--- src/rtl/jacobi_pkg.sv ---
// Shared state encoding, default widths and timeout constant for the Jacobi sequencer.
package jacobi_pkg;

    localparam int IDX_W_DEF   = 10;
    localparam int YA_W_DEF    = 20;
    localparam int TIMEOUT_CYC = 255;

    typedef enum logic [2:0] {
        IDLE     = 3'd0,
        ISSUE    = 3'd1,
        WAIT_ACC = 3'd2,
        WRITE    = 3'd3,
        ITER_END = 3'd4,
        FINISH   = 3'd5
    } seq_state_t;

endpackage

--- src/rtl/seq_addr_gen.sv ---
// Row/column counters and Y SRAM address for the Jacobi sequencer.
// The row base advances by n_dim per row, so y_addr = row*n_dim + col needs no multiplier.
module seq_addr_gen
    import jacobi_pkg::*;
#(
    parameter int IDX_W = IDX_W_DEF,
    parameter int YA_W  = YA_W_DEF
) (
    input  logic             clock,
    input  logic             reset,
    input  logic             clear,
    input  logic             col_step,
    input  logic             row_step,
    input  logic [IDX_W-1:0] n_dim,
    output logic [IDX_W-1:0] row,
    output logic [IDX_W-1:0] col,
    output logic [YA_W-1:0]  y_addr,
    output logic             last_col,
    output logic             last_row
);

    logic [YA_W-1:0]  base;
    logic [IDX_W-1:0] n_last;

    assign n_last   = n_dim - IDX_W'(1);
    assign last_col = (col == n_last);
    assign last_row = (row == n_last);
    assign y_addr   = base + YA_W'(col);

    always_ff @(posedge clock) begin
        if (!reset) begin
            row  <= '0;
            col  <= '0;
            base <= '0;
        end else if (clear) begin
            row  <= '0;
            col  <= '0;
            base <= '0;
        end else begin
            if (col_step) begin
                col <= last_col ? '0 : col + IDX_W'(1);
            end
            if (row_step) begin
                row  <= row + IDX_W'(1);
                base <= base + YA_W'(n_dim);
            end
        end
    end

endmodule

--- src/rtl/jacobi_iter_sequencer.sv ---
// Jacobi iteration sequencer: walks the matrix row by row, feeds the accumulator, writes back V.
// Optional accumulator watchdog enabled by defining JACOBI_SEQ_TIMEOUT_EN.
//   state    | meaning
//   IDLE     | waiting for start
//   ISSUE    | one Y/V pair per cycle for the current row
//   WAIT_ACC | waiting for the accumulator row result
//   WRITE    | write updated V element for the row
//   ITER_END | count iteration, decide stop or sweep again
//   FINISH   | one-cycle done pulse
module jacobi_iter_sequencer
    import jacobi_pkg::*;
#(
    parameter int N_MAX = 256,
    parameter int IDX_W = IDX_W_DEF,
    parameter int YA_W  = YA_W_DEF
) (
    input  logic             clock,
    input  logic             reset,
    input  logic             start,
    input  logic [IDX_W-1:0] n_dim,
    input  logic [7:0]       max_iter,
    input  logic             converged,
    input  logic             accum_done,
    output logic [YA_W-1:0]  y_addr,
    output logic [IDX_W-1:0] v_rd_addr,
    output logic             mac_valid,
    output logic             mac_last,
    output logic             v_wr_en,
    output logic [IDX_W-1:0] v_wr_addr,
    output logic [7:0]       iter_count,
    output logic             busy,
    output logic             done,
    output logic             error
);

    seq_state_t       state, state_next;
    logic [IDX_W-1:0] n_lat, n_req, row, col;
    logic [YA_W-1:0]  y_gen;
    logic [7:0]       max_lat, iter_next;
    logic             last_col, last_row;
    logic             start_ok, iter_stop, tmo_hit;
    logic             gen_clear, gen_col_step, gen_row_step;

    // Dimensions beyond the supported size are clamped rather than overrunning the SRAMs.
    assign n_req     = (n_dim > IDX_W'(N_MAX)) ? IDX_W'(N_MAX) : n_dim;
    assign start_ok  = (state == IDLE) && start;
    assign iter_next = iter_count + 8'd1;
    assign iter_stop = converged || (iter_next == max_lat);

    always_ff @(posedge clock) begin
        if (!reset) begin
            state <= IDLE;
        end else begin
            state <= state_next;
        end
    end

    always_comb begin
        state_next = state;
        case (state)
            IDLE: begin
                if (start) begin
                    state_next = (n_req == '0) ? FINISH : ISSUE;
                end
            end
            ISSUE: begin
                if (last_col) begin
                    state_next = WAIT_ACC;
                end
            end
            WAIT_ACC: begin
                if (accum_done) begin
                    state_next = WRITE;
                end else if (tmo_hit) begin
                    state_next = FINISH;
                end
            end
            WRITE:    state_next = last_row ? ITER_END : ISSUE;
            ITER_END: state_next = iter_stop ? FINISH : ISSUE;
            FINISH:   state_next = IDLE;
            default:  state_next = IDLE;
        endcase
    end

    always_comb begin
        busy         = (state != IDLE);
        mac_valid    = 1'b0;
        mac_last     = 1'b0;
        y_addr       = '0;
        v_rd_addr    = '0;
        v_wr_en      = 1'b0;
        v_wr_addr    = '0;
        done         = 1'b0;
        gen_clear    = start_ok;
        gen_col_step = 1'b0;
        gen_row_step = 1'b0;
        case (state)
            ISSUE: begin
                mac_valid    = 1'b1;
                mac_last     = last_col;
                y_addr       = y_gen;
                v_rd_addr    = col;
                gen_col_step = 1'b1;
            end
            WRITE: begin
                v_wr_en      = 1'b1;
                v_wr_addr    = row;
                gen_row_step = !last_row;
            end
            ITER_END: gen_clear = 1'b1;
            FINISH:   done      = 1'b1;
            default:  ;
        endcase
    end

    always_ff @(posedge clock) begin
        if (!reset) begin
            n_lat      <= '0;
            max_lat    <= '0;
            iter_count <= '0;
        end else if (start_ok) begin
            n_lat      <= n_req;
            max_lat    <= (max_iter == 8'd0) ? 8'd1 : max_iter;
            iter_count <= '0;
        end else if (state == ITER_END) begin
            iter_count <= iter_next;
        end
    end

`ifdef JACOBI_SEQ_TIMEOUT_EN
    logic [7:0] tmo_cnt;
    logic       err_q;

    // Down-counter reloaded outside WAIT_ACC; terminal count marks the last allowed wait cycle.
    assign tmo_hit = (state == WAIT_ACC) && !accum_done && (tmo_cnt == 8'd0);
    assign error   = err_q;

    always_ff @(posedge clock) begin
        if (!reset) begin
            tmo_cnt <= '0;
            err_q   <= 1'b0;
        end else begin
            if (state != WAIT_ACC) begin
                tmo_cnt <= 8'(TIMEOUT_CYC - 1);
            end else if (!accum_done && tmo_cnt != 8'd0) begin
                tmo_cnt <= tmo_cnt - 8'd1;
            end
            if (start_ok) begin
                err_q <= 1'b0;
            end else if (tmo_hit) begin
                err_q <= 1'b1;
            end
        end
    end
`else
    assign tmo_hit = 1'b0;
    assign error   = 1'b0;
`endif

    seq_addr_gen #(
        .IDX_W (IDX_W),
        .YA_W  (YA_W)
    ) u_addr_gen (
        .clock    (clock),
        .reset    (reset),
        .clear    (gen_clear),
        .col_step (gen_col_step),
        .row_step (gen_row_step),
        .n_dim    (n_lat),
        .row      (row),
        .col      (col),
        .y_addr   (y_gen),
        .last_col (last_col),
        .last_row (last_row)
    );

endmodule

--- config.mk ---
export PLATFORM = asap7
export DESIGN_NAME = jacobi_iter_sequencer
export DESIGN_NICKNAME = d
export VERILOG_FILES = /design/src/rtl/jacobi_pkg.sv /design/src/rtl/seq_addr_gen.sv /design/src/rtl/jacobi_iter_sequencer.sv
export SDC_FILE = /design/constraint.sdc
export NUM_CORES = 1
export LEC_CHECK = 0
export BUFFER_PORTS_ARGS = -buffer_cell BUFx4_ASAP7_75t_R
export CAP_MARGIN = 25
export CELL_PAD_IN_SITES_DETAIL_PLACEMENT = 0
export CELL_PAD_IN_SITES_GLOBAL_PLACEMENT = 1
export CORE_UTILIZATION = 30
export CORNER = BC
export DETAILED_ROUTE_END_ITERATION = 16
export GPL_ROUTABILITY_DRIVEN = 0
export GPL_TIMING_DRIVEN = 0
export MAX_ROUTING_LAYER = M5
export PLACE_DENSITY_LB_ADDON = 0.1
export SYNTH_ARGS = -nofsm -noshare
export SYNTH_HDL_FRONTEND = slang
export SYNTH_SLANG_ARGS = --single-unit
--- constraint.sdc ---
# times in ps, capacitances in fF
create_clock -name clock -period 260 [get_ports clock]
set_input_delay 13 -clock clock [delete_from_list [all_inputs] [get_ports clock]]
set_output_delay 13 -clock clock [all_outputs]
set_load 3 [all_outputs]
==> impl_metrics.yaml <==
worst_setup_path:
  critical_path_class: "flip-flop to output pin"
  cp.required_ps: 247
  startpoint_type: "flip-flop"
  crit_fanout: 6
  r2r-end: "u_addr_gen.base[16]"
  rr_worst_depth: 13
  r2r_slack_ps: -40
  arrival_ps: 314
  end_kind: "output pin"
  r2r-start: "u_addr_gen.base[0]"
grt:
  grt_pass1_wl_um: 2988
  grt_pass1_vias: 5847
  grt_max_degree: 13
  grt_use_total_pct: 9.385
  grt-ovfl-total: 0
clock_tree:
  cts_buffer_depth: 2
  cts.clk_slew.worst_paths_ps: 18
  htreeDepth: 3
  cts_tree: "done"
  cts.sinks: 68
  cts_buffers: 9
  cts_root_buf: "BUFx4"
  clkLatencyLatePin_ps: 49
yosys:
  synth_nets: 646
  avgSynthCellArea_um2: 0.1245
  ys.flop_type: "DFFHQNx1"
  synth_cell_types: 50
  syn_inst: 621
  yosysSeqAreaShare_pct: 25.64
  async_flop_share_pct: 0
  ys_seq_elements: 68
  synth_area_um2: 77.33
  yosys_warnings: 1
floorplanning:
  initial_core_util_pct: 30.37
  die_w_um: 18.06
  rows: 59
  fp.dieArea_um2: 326.0
  top_level_ports: 77
  core_area_um2: 254.6
  die_y_um: 18.06
cells_and_area:
  fin_util_pct: 40.08
  drive_gt1_share_pct: 56.56
  antenna_cells: 0
  fin_nets: 835
  area_growth_syn_to_layout_pct: 31.96
min_path:
  hold_path.class: "input pin to flip-flop"
  min_from: "converged"
  min_to: "state[2]"
  holdPathStages: 3
timing:
  setup_viol: 45
  setup_slack_ps: -67.29
  clock_skew_ps: 3.420
  tns_ps: -1229
  worst_slew_pin_slew_ps: 49.18
  whs_ps: 7.383
  slew_viol_final: 0
  hold_viol_final: 0
  rsz0062_at_grt: "yes"
  relSlewSlack_pct: 84.63
  period_share_pct: 125.9
  fmax_mhz: 3055
  min_period_ps: 327.3
run_status:
  violations: "setup timing"
  status: "finished with violations"
detailed_routing:
  wl_per_cell_um: 2.055
  post_drt_via_cell_ratio: 6.517
  drt_first_pass_iters: 3
  drt-total-wl_um: 1917
  drtAntennaViolNets: 0
  first_iter_violations: 131
  route.detailed.drc: 0
  vias: 6080
power:
  vdd_ir_drop_max_v: 0.004099
  power.total_mw: 1.120
  power_density_mw_per_mm2: 10980
  p_leak_nw: 81.76
run:
  max_cap_viol_count: 0
placed_design:
  dp_hpwl_um: 1412
  io_buffer_count: 74
## area by class of cell
cell class	instances	area, um^2
clock inverter	2	0.1895
multi-input combinational	461	52.11
tap	118	3.441
buffer	49	4.943
clock buffer	14	2.333
inverter	42	1.954
timing repair buffer	178	17.13
sequential	68	19.90
tie	1	0.04374
fill	1368	152.6
## synthesized netlist by cell type (2+ instances only)
cell / n / area, um^2
OR2x2: 21 / 1.837
OR3x1: 35 / 3.062
AND3x2: 4 / 0.4082
AND2x4: 4 / 0.5832
FAx1: 2 / 0.4082
OA221x2: 2 / 0.4666
AO221x1: 3 / 0.4374
XNOR2x2: 39 / 6.255
BUFx2: 33 / 2.406
MAJx2: 13 / 1.706
INVx1: 42 / 1.837
OA31x2: 3 / 0.6561
OA211x2: 18 / 2.100
AO221x2: 3 / 0.4811
BUFx6f: 9 / 1.312
AND4x1: 8 / 0.8165
AND4x2: 3 / 0.3499
AO21x1: 30 / 2.624
DFFHQNx1: 68 / 19.83
XOR2x1: 7 / 1.225
XOR2x2: 17 / 2.726
OR5x1: 6 / 0.6998
BUFx3: 4 / 0.3499
OAI21x1: 22 / 2.566
BUFx4f: 4 / 0.4666
NAND3x1: 2 / 0.3208
NAND2x1: 28 / 2.449
AND3x1: 41 / 3.587
AOI21x1: 6 / 0.6998
OR3x2: 8 / 0.8165
AND2x2: 41 / 3.587
NOR2x1: 38 / 3.324
OR4x1: 16 / 1.633
XNOR2x1: 2 / 0.3499
OA21x2: 13 / 1.327
AO32x1: 12 / 1.400
## what timing repair did
action / CTS / global route
endpoints found under the hold margin: 20 / 0
setup buffers: 42 / 20
gates cloned: 2 / 1
pin swaps: 42 / 41
endpoints found under the setup margin: 74 / 69
resized for setup: 57 / 11
hold buffers: 43 / 0
## where the power goes
| group | leakage (nW) | switching (mW) | internal, mW |
|---|---|---|---|
| sequential | 11.4 | 0.00999 | 0.414 |
| clock | 2.25 | 0.161 | 0.246 |
| combinational | 68.1 | 0.138 | 0.151 |
## sequential cells by signal, indices dropped and copies added, names as in the netlist
signal           cells
iter_count           8
max_lat              8
n_lat                9
state                3
u_addr_gen.base     20
u_addr_gen.col      10
u_addr_gen.row      10
## logic make-up (layout without fill, tap and decap cells)
family                     count (synthesis)  count (layout)  synth area share (%)
AOI/OAI and AO/OA                        118             119                 17.89
adders and majority gates                 15              15                 2.734
and+or+nand+nor                          261             262                 31.64
other                                      1               1               0.05656
DFF                                       68              68                 25.64
xor gates and xnor gates                  65              65                 13.65
buffers and inverters                     93             285                 8.390
## cells in the final DEF, fill, tap and decap left out, drive strengths merged, types with 6 or more instances in the layout
cell type  count
INV           44
AO221          6
OR3           43
AOI21          6
BUF          241
AND3          46
XNOR2         41
OR4           17
OAI21         22
AND4          11
DFFHQN        68
OR2           22
MAJ           13
AO21          30
AO32          12
OA211         18
NOR2          39
XOR2          24
OA21          14
AND2          45
OR5            6
NAND2         28
## per-layer routing
| metal | wire [um] | track usage [%] | vias to the layer above |
|---|---|---|---|
| M1 | - | - | 2511 |
| M3 | 952 | 15.07 | 209 |
| M5 | 42 | 1.656 | 0 |
| M7 | 0 | - | - |
| M4 | 77 | 1.662 | 44 |
| M6 | 0 | - | 0 |
| M2 | 844 | 16.51 | 3316 |
## worst max path at each step
| stage | from | endpoint | cells after the start |
|---|---|---|---|
| floorplan | n_lat[1] | u_addr_gen.base[15] | 12 |
| global placement | u_addr_gen.base[0] | y_addr[10] | 12 |
| detailed placement | u_addr_gen.base[1] | y_addr[10] | 11 |
| CTS | u_addr_gen.base[1] | y_addr[15] | 9 |
| global route | u_addr_gen.col[0] | y_addr[19] | 13 |
| finish | u_addr_gen.col[1] | y_addr[16] | 9 |
## worst max-delay path: stages, from the launching register on
cell      delay [ps]
DFFHQNx2          51
OA22x2            26
OR5x1             30
AND4x2            16
OA211x2           30
OA33x2            36
OR3x1             24
XOR2x2            25
AND2x4            14
BUFx6f            12
## metrics by stage
step,instance area [um^2],setup slack [ps],instances
6_report,102.0,-67.29,933
5_1_grt,102.0,-78.33,933
4_1_cts,100.0,-77.01,914
3_5_place_dp,88.91,-36.13,813
3_3_place_gp,88.91,-36.51,813
2_1_floorplan,77.92,-12.66,621
(Power assumes the default switching activity.)
